File: src/rtl/decode_stage.sv
// decode_stage -- instruction decode / issue stage of a small cell-machine core.
//
// Purpose:
//   Latches the fetched instruction, issues ALU/IO operations to execute,
//   tracks outstanding cell writes, resolves conditional branches once all
//   writes have retired, and handles FORK and HALT.
//
// Ports:
//   clk         in   1   sole clock, rising edge
//   rst_n       in   1   synchronous active-low reset
//   ins         in  16   instruction from fetch (16'h0000 = NOP)
//   dp          in  16   current data pointer from execute
//   cell_zero   in   1   current cell == 0 (valid when no writes pending)
//   wr_done     in   1   execute retired one ADD/IN cell write
//   stall       out  1   fetch hold request
//   branch_en   out  1   fetch redirect strobe
//   branch_val  out 16   redirect target
//   fork_cxt    out 33   {valid, child dp, child pc} to sibling core
//   ex_valid    out  1   registered issue strobe to execute
//   ex_op       out  4   issued opcode
//   ex_imm      out 12   issued immediate
//   halted      out  1   core has executed HALT
//
// Configuration:
//   DECODE_FORK_EN  defined   -> FORK pulses fork_cxt for one cycle
//                   undefined -> FORK decodes as NOP, fork_cxt tied to 0

module decode_stage #(
  parameter int PEND_W = 3
) (
  input  logic        clk,
  input  logic        rst_n,
  input  logic [15:0] ins,
  input  logic [15:0] dp,
  input  logic        cell_zero,
  input  logic        wr_done,
  output logic        stall,
  output logic        branch_en,
  output logic [15:0] branch_val,
  output logic [32:0] fork_cxt,
  output logic        ex_valid,
  output logic [3:0]  ex_op,
  output logic [11:0] ex_imm,
  output logic        halted
);

  typedef enum logic [1:0] {
    S_RUN       = 2'd0,
    S_WAIT_COND = 2'd1,
    S_SQUASH    = 2'd2,
    S_HALTED    = 2'd3
  } state_t;

  localparam logic [3:0] OP_ADD  = 4'd1;
  localparam logic [3:0] OP_MOVE = 4'd2;
  localparam logic [3:0] OP_JZ   = 4'd3;
  localparam logic [3:0] OP_JNZ  = 4'd4;
  localparam logic [3:0] OP_OUT  = 4'd5;
  localparam logic [3:0] OP_IN   = 4'd6;
  localparam logic [3:0] OP_HALT = 4'd8;

  localparam logic [PEND_W-1:0] PEND_ONE = 1;

  state_t              r_state;
  state_t              w_nextState;
  logic [15:0]         r_insQ;
  logic [PEND_W-1:0]   r_pending;
  logic [11:0]         r_branchImm;
  logic                r_branchIsJnz;
  logic                r_exValid;
  logic [3:0]          r_exOp;
  logic [11:0]         r_exImm;
  logic                r_branchEn;
  logic [15:0]         r_branchVal;

  logic [3:0]          w_op;
  logic [11:0]         w_imm;
  logic                w_isAddIn;
  logic                w_isIssueOp;
  logic                w_isBranch;
  logic                w_isFork;
  logic                w_isHalt;
  logic                w_full;
  logic                w_condReady;
  logic                w_taken;
  logic                w_stall;
  logic                w_issue;
  logic                w_fork;
  logic                w_branchTake;
  logic                w_capture;
  logic                w_inc;
  logic                w_dec;

  assign w_op        = r_insQ[15:12];
  assign w_imm       = r_insQ[11:0];
  assign w_isAddIn   = (w_op == OP_ADD) || (w_op == OP_IN);
  assign w_isIssueOp = w_isAddIn || (w_op == OP_MOVE) || (w_op == OP_OUT);
  assign w_isBranch  = (w_op == OP_JZ) || (w_op == OP_JNZ);
  assign w_isHalt    = (w_op == OP_HALT);
`ifdef DECODE_FORK_EN
  assign w_isFork    = (w_op == 4'd7);
`else
  assign w_isFork    = 1'b0;
`endif

  // cell_zero only reflects the real cell once every write has retired.
  assign w_full      = &r_pending;
  assign w_condReady = (r_pending == '0);
  assign w_taken     = r_branchIsJnz ? !cell_zero : cell_zero;

  // State register.
  always_ff @(posedge clk) begin
    if (!rst_n) begin
      r_state <= S_RUN;
    end else begin
      r_state <= w_nextState;
    end
  end

  // Next-state logic.
  always_comb begin
    w_nextState = r_state;
    case (r_state)
      S_RUN: begin
        if (w_isBranch) begin
          w_nextState = S_WAIT_COND;
        end else if (w_isHalt) begin
          w_nextState = S_HALTED;
        end
      end
      S_WAIT_COND: begin
        if (w_condReady) begin
          w_nextState = w_taken ? S_SQUASH : S_RUN;
        end
      end
      S_SQUASH: w_nextState = S_RUN;
      S_HALTED: w_nextState = S_HALTED;
      default:  w_nextState = S_RUN;
    endcase
  end

  // Output / control decode. A full write counter only blocks ADD/IN when no
  // slot is freed in the same cycle, so the retire and the issue net to zero.
  always_comb begin
    w_stall      = 1'b0;
    w_issue      = 1'b0;
    w_fork       = 1'b0;
    w_branchTake = 1'b0;
    w_capture    = 1'b0;
    case (r_state)
      S_RUN: begin
        w_stall   = w_isAddIn && w_full && !wr_done;
        w_issue   = w_isIssueOp && !w_stall;
        w_fork    = w_isFork;
        w_capture = !w_stall;
      end
      S_WAIT_COND: begin
        w_stall      = 1'b1;
        w_branchTake = w_condReady && w_taken;
      end
      S_SQUASH: w_stall = 1'b1;
      S_HALTED: w_stall = 1'b1;
      default:  w_stall = 1'b0;
    endcase
  end

  assign w_inc = w_issue && w_isAddIn;
  assign w_dec = wr_done && (r_pending != '0);

  // Datapath: instruction latch, write counter, branch bookkeeping and the
  // registered issue/redirect outputs. The fall-through instruction latched
  // alongside a branch is dropped when leaving SQUASH.
  always_ff @(posedge clk) begin
    if (!rst_n) begin
      r_insQ        <= '0;
      r_pending     <= '0;
      r_branchImm   <= '0;
      r_branchIsJnz <= 1'b0;
      r_exValid     <= 1'b0;
      r_exOp        <= '0;
      r_exImm       <= '0;
      r_branchEn    <= 1'b0;
      r_branchVal   <= '0;
    end else begin
      if (w_capture) begin
        r_insQ <= ins;
      end else if (r_state == S_SQUASH) begin
        r_insQ <= '0;
      end

      if (w_inc && !w_dec) begin
        r_pending <= r_pending + PEND_ONE;
      end else if (w_dec && !w_inc) begin
        r_pending <= r_pending - PEND_ONE;
      end

      if ((r_state == S_RUN) && w_isBranch) begin
        r_branchImm   <= w_imm;
        r_branchIsJnz <= (w_op == OP_JNZ);
      end

      r_exValid <= w_issue;
      if (w_issue) begin
        r_exOp  <= w_op;
        r_exImm <= w_imm;
      end

      r_branchEn <= w_branchTake;
      if (w_branchTake) begin
        r_branchVal <= {4'h0, r_branchImm};
      end
    end
  end

`ifdef DECODE_FORK_EN
  logic [32:0] r_forkCxt;

  // Child context: data pointer one past the parent (wrapping), pc = imm.
  always_ff @(posedge clk) begin
    if (!rst_n) begin
      r_forkCxt <= '0;
    end else if (w_fork) begin
      r_forkCxt <= {1'b1, dp + 16'h0001, 4'h0, w_imm};
    end else begin
      r_forkCxt <= '0;
    end
  end

  assign fork_cxt = r_forkCxt;
`else
  logic w_unusedFork;
  assign w_unusedFork = (^dp) ^ w_fork;
  assign fork_cxt     = '0;
`endif

  assign stall      = w_stall;
  assign halted     = (r_state == S_HALTED);
  assign branch_en  = r_branchEn;
  assign branch_val = r_branchVal;
  assign ex_valid   = r_exValid;
  assign ex_op      = r_exOp;
  assign ex_imm     = r_exImm;

endmodule

File: config.mk
export PLATFORM = asap7
export DESIGN_NAME = decode_stage
export DESIGN_NICKNAME = d
export VERILOG_FILES = /design/src/rtl/decode_stage.sv
export SDC_FILE = /design/constraint.sdc
export NUM_CORES = 1
export LEC_CHECK = 0
export BUFFER_PORTS_ARGS = -buffer_cell BUFx2_ASAP7_75t_R
export CAP_MARGIN = 20
export CORE_MARGIN = 3
export CORE_UTILIZATION = 55
export CORNER = BC
export DETAILED_ROUTE_END_ITERATION = 10
export GPL_ROUTABILITY_DRIVEN = 0
export HOLD_SLACK_MARGIN = 15.0
export PLACE_DENSITY = 0.88
export SYNTH_ARGS = -nofsm -noshare
export SYNTH_HDL_FRONTEND = slang
export SYNTH_SLANG_ARGS = --single-unit
File: constraint.sdc
# times in ps, capacitances in fF
create_clock -name clk -period 330 [get_ports clk]
set_input_delay 16.5 -clock clk [delete_from_list [all_inputs] [get_ports clk]]
set_output_delay 16.5 -clock clk [all_outputs]
set_load 10 [all_outputs]
# == After elaboration in Yosys (flattened, before gate mapping) ==
# Cells that the tools add are included.
# op_classes
reduce_logical,26
muxes,14
eq_ne,12
add_sub_neg,2
# ops
op,count
2-to-1 mux 16 bit,2
"equality test 4 x 3 -> 1 bit, second input constant",3
logical AND 1 bit,9
"equality test 4 x 2 -> 1 bit, second input constant",2
2-to-1 mux 2 bit,4
one-hot mux 2 bit (4 select lines),1
2-to-1 mux 3 bit,2
logical NOT 1 bit,5
"equality test 2 bit, second input constant",2
"equality test 4 x 1 -> 1 bit, second input constant",1
"equality test 4 bit, second input constant",1
logical OR 1 bit,4
2-to-1 mux 1 bit,4
nonzero test 2 bit,2
"adder 3 x 1 -> 3 bit, second input constant",1
logical NOT 3 bit,1
"inequality test 3 bit, second input constant",1
AND reduction 3 bit,1
nonzero test 3 bit,1
OR reduction 3 bit,1
"subtractor 3 x 1 -> 3 bit, second input constant",1
"equality test 2 x 1 -> 1 bit, second input constant",1
logical NOT 2 bit,1
"inequality test 2 bit, second input constant",1
2 further kinds,2
# totals
out_inout_bits,69
elab_cells,64
input_bits,36
register_bits,64

# == Logic depth before layout (Yosys ltp) ==
# Gate-level depths: netlist of run 1.
# logic_depth
word_depth,12
mapped_depth,8
mapped_depth_nobuf,5

# == Worst setup path after synthesis of run 1 ==
# No wires, ideal clock.
# synth_timing
path_kind,reg-to-output
start,reg r_pending[1]
end,out stall
slack_ps,120.4
t_arrival_ps,193.1
stages_incl_launch_ff,8
required_ps,313.5
path_buffers,2
cell_sequence,DFFHQNx1 -> BUFx6f -> OR4x1 -> OR2x2 -> AO21x2 -> AND2x4 -> BUFx6f -> INVx1
# synth_between
elab_chain_cells,4
# synth_rtl
item,line,text
start: declaration,67,logic [PEND_W-1:0] r_pending;
start signal: assignment,192,r_pending <= r_pending + PEND_ONE;
start signal: assignment,194,r_pending <= r_pending - PEND_ONE;
AND reduction 3 bit,107,assign w_full = &r_pending;
logical AND 1 bit (2 in series),152,w_stall = w_isAddIn && w_full && !wr_done;
one-hot mux 1 bit (2 select lines),150,case (r_state)
end: declaration,37,"output logic stall,"
# Every way passes these cells.

# == Worst setup path in the final report of run 1 ==
# layout_timing
start,reg r_pending[0]
end,out stall
# The elaborated chain is that of the path after synthesis.

==> results of run 1 <==
-- worst paths after layout --
kind                                    from             to  slack [ps]  depth (start not counted)
worst min register to register     ex_imm[8]      ex_imm[8]          36                          1
worst min-delay path                 ins[15]     r_insQ[15]          17                          5
worst max-delay path            r_pending[0]          stall          53                          6
worst max register to register  r_pending[0]  branch_val[6]          89                          4
-- critical path: stages (launching register included) --
cell	delay, ps
DFFHQNx1	61
OR4x1	40
OR2x2	22
AO21x2	26
AND2x4	24
INVx1	9
BUFx2	26
-- sequential cells by signal, indices dropped and copies added (netlist names) --
register	cells
branch_en	1
ex_op	4
ex_imm	12
r_insQ	16
r_pending	3
r_branchIsJnz	1
branch_val	12
r_state	2
r_branchImm	12
ex_valid	1
-- Yosys cell counts (2+ instances only) --
library cell  count
BUFx3             4
INVx1            70
BUFx12f           2
AOI21x1           3
AO32x1            6
BUFx2            48
OR4x1             4
XNOR2x2           3
OA211x2          28
DFFHQNx1         64
BUFx6f            4
OAI22x1          15
AO32x2            9
AND3x1           11
BUFx4f            2
AND2x2            6
OR3x2             4
AO211x2           2
NAND2x1          26
NOR2x1            4
OA21x2            4
AO21x1            4
-- placed cells by master, fill, tap and decap left out, types with 2 or more instances in the layout --
master	n
OAI22x1	15
XNOR2x2	3
AO211x2	2
OA21x2	4
DFFHQNx1	64
INVx3	2
AND3x1	11
AO32x1	6
AOI21x1	3
AO21x1	4
OR3x2	4
TIELOx1	37
OR4x1	4
OA211x2	28
BUFx2	110
NOR2x1	4
AO32x2	9
INVx1	70
AND2x2	6
INVx5	2
NAND2x1	26
-- metal layers --
layer	track usage [%]	part of all wire [%]
M3	11.2	51
M4	2.83	10
M5	2.32	7.9
M2	8.34	31
M6	0	0
M7	0	0
-- through the flow --
step	hold slack, ps	instances	util (%)	cell area, µm²	setup slack [ps]
2_1_floorplan	21.7	375	-	45.1	120
3_3_place_gp	33.5	430	59.5	45.5	96.5
3_5_place_dp	33.7	430	59.5	45.5	92.5
4_1_cts	16.6	496	66.2	50.7	54.9
5_1_grt	15.6	496	66.2	50.7	43.7
6_report	17.1	496	66.2	50.7	52.7
-- report_power, final --
group / total (µW) / internal (µW) / switching, µW / leakage [µW]
combinational: 482 / 180 / 302 / 0.0186
sequential: 488 / 419 / 69.2 / 0.0105
clock: 195 / 75.5 / 120 / 0.00107
total: 1170 / 675 / 491 / 0.0301
-- cells by family after synthesis --
group                  synth area share, %
AO/OA/AOI/OAI                         22.2
flip-flops                            42.8
other                                0.100
AND/OR/NAND/NOR                       14.5
buffers and inverters                 18.9
XOR/XNOR                              1.47
-- final cells by class --
class,count,area (µm²),area share (%)
timing repair buffer,101,7.36,14.5
tie,37,1.62,3.20
sequential,64,18.7,36.8
multi-input combinational,144,16.6,32.8
tap,64,1.87,3.68
inverter,70,3.06,6.04
clock buffer,11,1.01,1.99
clock inverter,5,0.467,0.921
==> summary.txt, run 1 <==
Power
  • Leak: 0.0301 µW
  • Total power: ~1200 µW
  • Maximum vdd drop: around 0.0050 V
  • PD cells: approximately 23000 nW/µm²

Clock network
  • H-tree depth: 3
  • Postcts setup bufs: 0
  • CTS resizes: 0
  • Clock sinks: between 60 and 70
  • Longest Clk Path Bufs: 2
  • CTS clk-pin slew, worst paths: 28 ps
  • Worst skew pair latency: approximately 47 ps
  • TritonCTS clock tree: done
  • CTS Hold Buffers Added: 50
  • Num CTS Buffers: 9
  • Root Buffer: BUFx2

Global routing
  • Grt ovf: 0
  • First-pass GRT wire length: around 1.4 mm
  • Vias in the first global route: about 2800
  • Largest net degree at the start of global routing: 50
  • GRT Overall Usage: 5.10%

Die
  • Die height: approximately 15 µm
  • I/O pin count: approximately 110
  • Initial Util: between 50% and 60%
  • Die W: between 10 and 15 µm
  • Core area: between 70 and 80 µm²
  • DIE AREA: 222 µm²
  • Rows: 32

Layout
  • Synth-to-Final Area Change: 16.3%
  • Antenna Cells: 0
  • Filler Cell Count: ~410
  • Share of post-route cells with drive strength above 1: a little over two fifths
  • # nets final: around 460

Logic synthesis
  • Avg Inst Size Synth: about 0.13 µm²
  • Top cell type by total area after synthesis: DFFHQNx1
  • Synth Instances: approximately 340
  • Mapped cell area: approximately 44 µm²
  • FF+latch count, synth: 64
  • Yosys cell types: 38
  • Area share of the largest cell type after synthesis: between 40 and 50%
  • Area contributors post-synth: DFFHQNx1 43%, BUFx2 8.0%, OA211x2 7.5%, INVx1 7.0%, NAND2x1 5.2%
  • Most used flip-flop cell after synthesis: DFFHQNx1
  • Seq/Total Area, Yosys: 42.8%
  • Synth warn: 1
  • Ys async rst share: 0%

STA
  • Final setup viols: 0
  • Max Freq: approximately 3.6 GHz
  • Setup TNS: 0 ps
  • Final hold violations: 0
  • Post-layout min period: roughly 280 ps
  • RSZ-0062 raised after global routing: no
  • Slew Limit Fails: 0
  • Final period util: between 80% and 90%
  • Relative slew slack: roughly 54%
  • Clock skew: approximately 4.3 ps
  • Slew @ Worst Pin: 148 ps

Detailed routing
  • Post-route ant nets: 0
  • DR iter-0 viols: a little under 70
  • WL M4: ~96 µm
  • M3 wire length: between 400 and 500 µm
  • WL/cell: approximately 1.9 µm
  • Wire length on M2: a little under 300 µm
  • Final WL: around 950 µm
  • Remaining DRCs: 0
  • Via/cell ratio: roughly 6.0
  • First drt pass iteration count: 4
  • Via count: between 2000 and 3000

Job
  • Max_cap viols: 0

Outcome
  • Status: completed

Placed design
  • Final HPWL DP: between 600 and 700 µm
  • IO buf count: slightly above 50

Worst setup path
  • CP Class: reg -> out
  • Crit. End Element: output pin
  • Critical Path RT: 314 ps
  • Max FO, Critical Path: 16
  • Worst setup SP type: flop
  • Critical path data arrival time: 261 ps

Hold path
  • HP Class: in -> reg
Power figures use the tool's default switching activity.
==> inputs of run 2 (changes only) <==
- CORE_UTILIZATION: 55 -> 47
- PLACE_DENSITY: 0.88 -> 0.8
- clock period: 330 -> 230 ps (I/O delays scaled with it)
==> summary.txt, run 2 (synthesized netlist as in run 1, its figures left out) <==
Outcome
  • Status: completed

Detailed routing
  • DR iter-0 viols: 44 (-35%)
  • WL/cell: 1.79 µm (-6.4%)
  • Remaining DRCs: 0 (unchanged)
  • Via/cell ratio: 5.72 (-4.7%)
  • First drt pass iteration count: 4 (unchanged)
  • Via count: 3031 (+1.8%)
  • Final WL: 949 µm (unchanged)
  • Post-route ant nets: 0 (unchanged)

Power
  • PD cells: 32500 nW/µm² (+41%)
  • Reg power frac: 38.8% (-3.1 points)
  • Sw Ratio: 40.0% (-2.1 points)
  • Total power: 1740 µW (+49%)
  • Psw: 695 µW (+42%)
  • Leak: 0.0330 µW (+9.8%)
  • Maximum vdd drop: 0.00881 V (+77%)
  • Internal: 1040 µW (+54%)
  • Comb power frac: 43.7% (+2.3 points)
  • Clock power share: 17.5% (+0.8 points)

Hold path
  • HP Class: in -> reg
  • Hold Crit Depth: 5 (unchanged)
  • Worst hold start: ins[6]
  • Hold EP: r_insQ[6]

Worst setup path
  • Critical path data arrival time: 206 ps (-55 ps)
  • CP top delay family: simple AND/OR/NAND/NOR gates
  • CP Class: reg -> out
  • Reg2Reg Depth: 6 (+2)
  • Worst setup SP type: flop
  • Crit-path max cell delay: 45 ps (-17 ps)
  • Crit. End Element: output pin
  • Flop-to-flop setup slack: 17 ps (-72 ps)
  • Critical Path RT: 219 ps (-95 ps)
  • Critical-path top delay cell: DFFHQNx1
  • Worst flop-to-flop path endpoint: ex_imm[11]
  • WP buf/inv: 3 (+1)
  • Max FO, Critical Path: 5 (-11)
  • CP cell instances: INVx2 -> OR3x4 -> AO21x2 -> AND2x4 -> INVx1 -> BUFx4f
  • R2R Path Start: r_insQ[14]

Global routing
  • First-pass GRT wire length: 1.45 mm (+1.5%)
  • GRT Overall Usage: 4.72% (-0.38 points)
  • Grt ovf: 0 (unchanged)
  • Vias in the first global route: 2860 (+2.7%)
  • Largest net degree at the start of global routing: 37 (-26%)

STA
  • Max Freq: approximately 4.6 GHz
  • Slew Limit Fails: 0 (unchanged)
  • Final period util: between 90% and 100%
  • Relative slew slack: 71.3% (+18 points)
  • Final hold violations: 0 (unchanged)
  • Setup TNS: 0 ps (unchanged)
  • Clock skew: 3.72 ps (-0.624 ps)
  • Worst hold margin: 18.1 ps (+0.969 ps)
  • Slew @ Worst Pin: 91.9 ps (-56.3 ps)
  • Post-layout min period: about 220 ps
  • Final WS setup: 12.8 ps (-39.9 ps)
  • Final setup viols: 0 (unchanged)
  • RSZ-0062 raised after global routing: no

Layout
  • Final non-filler cell total: 530 (+6.9%)
  • Largest register FFs: 16 (unchanged)
  • Synth-to-Final Area Change: 22.8%
  • Antenna Cells: 0 (unchanged)
  • Commonest non-fill, non-tap cell in the layout: BUFx2
  • Most flops, register: r_insQ
  • # nets final: 494 (+6.7%)
  • Most frequent cells in the layout: 123 x BUFx2, 69 x INVx1, 63 x DFFHQNx1
  • Share of post-route cells with drive strength above 1: 46.5% (+4.2 points)

Clock network
  • H-tree depth: 3 (unchanged)
  • Longest Clk Path Bufs: 2 (unchanged)
  • Num CTS Buffers: 9 (unchanged)
  • TritonCTS clock tree: done
  • Root Buffer: BUFx2
  • Clock sinks: 64 (unchanged)
  • CTS clk-pin slew, worst paths: 24 ps (-4 ps)
  • Worst skew pair latency: 45 ps (-2 ps)

Placed design
  • Final HPWL DP: 723 µm (+3.7%)
  • Post-Place Cells: 443 (+3.0%)
  • Pre-CTS WS: 23.9 ps (-68.6 ps)
  • IO buf count: 51 (unchanged)

Die
  • I/O pin count: 105 (unchanged)
  • DIE AREA: 244 µm² (+10%)
  • Initial Util: 49.7% (-7.3 points)
  • Die W: 15.6 µm (+4.9%)
  • Core area: 87.7 µm² (+15%)
  • Die height: 15.6 µm (+4.9%)
  • Rows: 34 (+6.3%)

Job
  • Max_cap viols: 0 (unchanged)
run 2: layer usage:
| metal | track usage (%) | wire length, µm | vias up |
|---|---|---|---|
| M1 | - | - | 1276 |
| M6 | 0 | 0 | 0 |
| M3 | 9.88 | 472 | 172 |
| M7 | 0 | 0 | - |
| M5 | 2.59 | 84 | 0 |
| M4 | 2.67 | 99 | 68 |
| M2 | 7.91 | 292 | 1515 |
run 2: worst min-delay path, cell delays in order:
cell and delay [ps]:
BUFx2 11, BUFx2 12, BUFx2 12, AO32x2 18, BUFx2 12
run 2: cell type report:
class	count	area, µm²
clock buffer	12	1.36
tap	68	1.98
inverter	70	3.08
fill	490	34.2
clock inverter	3	0.262
tie	37	1.62
sequential	64	18.7
multi-input combinational	144	16.6
timing repair buffer	132	9.91
run 2: timing repair:
action / 4_1_cts / 5_1_grt
resized for setup: 2 / 2
endpoints found under the hold margin: 21 / 5
hold buffers: 59 / 5
endpoints found under the setup margin: 1 / 1
pin swaps: 2 / 1
setup buffers: 6 / 2
run 2: per-stage QoR:
step | instance area [µm²] | utilization [%]
after floorplan | 45.1 | -
after global routing | 53.5 | 61.0
after global placement | 46.4 | 52.9
after detailed placement | 46.4 | 52.9
after CTS | 52.9 | 60.3
final | 53.5 | 61.0
run 2: worst max path at each step:
stage | end | startpoint | depth (start not counted) | slack, ps
floorplan | stall | r_pending[1] | 7 | 25
global placement | ex_imm[9] | r_insQ[12] | 5 | 26
detailed placement | ex_imm[9] | r_insQ[12] | 5 | 24
CTS | stall | r_insQ[13] | 6 | 9
global route | stall | r_insQ[14] | 6 | 2
finish | stall | r_insQ[14] | 6 | 13
run 2: power groups by stage:
stage / Clock, µW / Combinational [µW] / Sequential [µW]
6_report: 304 / 760 / 674
5_1_grt: 320 / 796 / 681
4_1_cts: 307 / 757 / 674
3_5_place_dp: 0 / 701 / 695
3_3_place_gp: 0 / 694 / 693
2_1_floorplan: 0 / 672 / 684
==> inputs of run 3 (changes only) <==
- BUFFER_PORTS_ARGS: -buffer_cell BUFx2_ASAP7_75t_R -> -buffer_cell BUFx4_ASAP7_75t_R
==> summary.txt, run 3 (synthesized netlist as in run 1, its figures left out) <==
Detailed routing
  • WL/cell: 1.79 µm (+0.14%)
  • Final WL: 927 µm (-2.3%)
  • First drt pass iteration count: 4 (unchanged)
  • DR iter-0 viols: 36 (-18%)
  • Remaining DRCs: 0 (unchanged)
  • Post-route ant nets: 0 (unchanged)
  • Via/cell ratio: 5.85 (+2.2%)
  • Via count: 3022 (-0.30%)

Worst setup path
  • Critical Path RT: 219 ps (about the same)
  • CP Class: reg -> out
  • Critical path data arrival time: 210 ps (+4 ps)
  • Flop-to-flop setup slack: 12 ps (-5 ps)
  • Worst setup SP type: flop
  • Crit. End Element: output pin
  • Worst setup path start: r_insQ[14]
  • Worst Setup EP: stall
  • Max FO, Critical Path: 5 (unchanged)
  • Worst flop-to-flop path endpoint: ex_imm[2]
  • R2R Path Start: r_insQ[14]
  • Reg2Reg Depth: 6 (unchanged)

Placed design
  • Pre-CTS WS: 19.9 ps (-4.05 ps)
  • DP Area: 47.9 µm² (+3.1%)
  • IO buf count: 51 (unchanged)
  • Final HPWL DP: 705 µm (-2.5%)
  • Post-Place Cells: 442 (-0.23%)

STA
  • Final hold violations: 0 (unchanged)
  • Final period util: 96.1% (+1.7 points)
  • Relative slew slack: 69.0% (-2.3 points)
  • Post-layout min period: 221 ps (+3.80 ps)
  • Slew @ Worst Pin: 99.2 ps (+7.24 ps)
  • Max Freq: 4.52 GHz (-1.7%)
  • Final WS setup: 8.98 ps (-3.80 ps)
  • Setup TNS: 0 ps (unchanged)
  • Slew Limit Fails: 0 (unchanged)
  • Clock skew: 3.71 ps (-0.00342 ps)
  • RSZ-0062 raised after global routing: no
  • Final setup viols: 0 (unchanged)

Clock network
  • Worst skew pair latency: 45 ps (about the same)
  • H-tree depth: 3 (unchanged)
  • Longest Clk Path Bufs: 2 (unchanged)
  • CTS clk-pin slew, worst paths: 25 ps (about the same)
  • TritonCTS clock tree: done
  • Root Buffer: BUFx2
  • Clock sinks: 64 (unchanged)
  • Num CTS Buffers: 9 (unchanged)

Layout
  • Largest register FFs: 16 (unchanged)
  • # nets final: 480 (-2.8%)
  • Most flops, register: r_insQ
  • Final non-filler cell total: 517 (-2.5%)
  • Share of post-route cells with drive strength above 1: 45.0% (-1.5 points)
  • Antenna Cells: 0 (unchanged)
  • Commonest non-fill, non-tap cell in the layout: INVx1
  • Final instance area: 53.9 µm² (+0.79%)
  • Synth-to-Final Area Change: 23.8%
  • Most frequent cells in the layout: 69 x INVx1, 63 x DFFHQNx1, 61 x BUFx2

Outcome
  • Status: completed

Power
  • PD cells: 32400 nW/µm² (-0.22%)
  • Leak: 0.0340 µW (+3.1%)
  • Total power: 1750 µW (+0.57%)
  • Maximum vdd drop: 0.00843 V (-4.3%)

Global routing
  • First-pass GRT wire length: 1.40 mm (-3.4%)
  • Largest net degree at the start of global routing: 49 (+32%)
  • Grt ovf: 0 (unchanged)
  • Vias in the first global route: 2876 (+0.56%)
  • GRT Overall Usage: 4.54% (-0.18 points)

Job
  • Max_cap viols: 0 (unchanged)

Die
  • DIE AREA: 244 µm² (unchanged)
  • Initial Util: 49.7% (unchanged)
  • Die W: 15.6 µm (unchanged)
  • Core area: 87.7 µm² (unchanged)
  • I/O pin count: 105 (unchanged)
  • Die height: 15.6 µm (unchanged)
  • Rows: 34 (unchanged)

Hold path
  • HP Class: in -> reg
  • Hold Crit Depth: 5 (unchanged)
run 3: cell count changes in the layout (fill, tap and decap cells not counted), sizes merged:
cell	delta
BUF	-13
run 3: critical path, cell delays in order, from the launching register on:
cell	delay, ps
DFFHQNx1	45
INVx2	11
OR3x4	38
AO21x2	21
AND2x4	16
INVx1	6
BUFx4	24
run 3: worst min-delay path by stage:
stage | from | endpoint | slack (ps)
after floorplan | ins[0] | r_insQ[0] | 17
after global placement | ins[4] | r_insQ[4] | 34
after detailed placement | ins[1] | r_insQ[1] | 34
after CTS | ins[15] | r_insQ[15] | 18
after global routing | ins[15] | r_insQ[15] | 17
final | ins[15] | r_insQ[15] | 19
run 3: cell type report:
cell class | count | area (µm²)
Tap cell | 68 | 1.98
Clock buffer | 13 | 1.31
Inverter | 70 | 3.08
Multi-Input combinational cell | 144 | 16.6
Timing Repair Buffer | 118 | 10.4
Sequential cell | 64 | 18.7
Clock inverter | 3 | 0.262
Tie cell | 37 | 1.62
Fill cell | 467 | 33.8
run 3: through the flow:
| stage | hold WS [ps] | utilization (%) |
|---|---|---|
| 3_5_place_dp | 34.2 | 54.6 |
| 5_1_grt | 16.8 | 61.4 |
| 6_report | 18.6 | 61.4 |
| 2_1_floorplan | 16.7 | - |
| 3_3_place_gp | 34.0 | 54.6 |
| 4_1_cts | 18.2 | 61.3 |
run 3: routing by layer:
layer  share of wire [%]  routed length, µm  track usage [%]
M7                     0                  0                0
M6                     0                  0                0
M5                   8.2                 76             2.27
M4                    11                 99             2.78
M3                    50                459             9.43
M2                    31                291             7.72
run 3: repair_timing:
item                                    CTS  global route
hold buffers                             51             0
setup buffers                             7             1
resized for setup                         1             1
hold endpoints to repair                 18             0
endpoints found under the setup margin    1             1
pin swaps                                 2             1
run 3: power breakdown:
| part | switching, µW | leakage [µW] | internal (µW) | total (µW) |
|---|---|---|---|---|
| combinational | 465 | 0.0224 | 315 | 780 |
| sequential | 72.0 | 0.0105 | 601 | 674 |
| clock | 159 | 0.00117 | 135 | 294 |
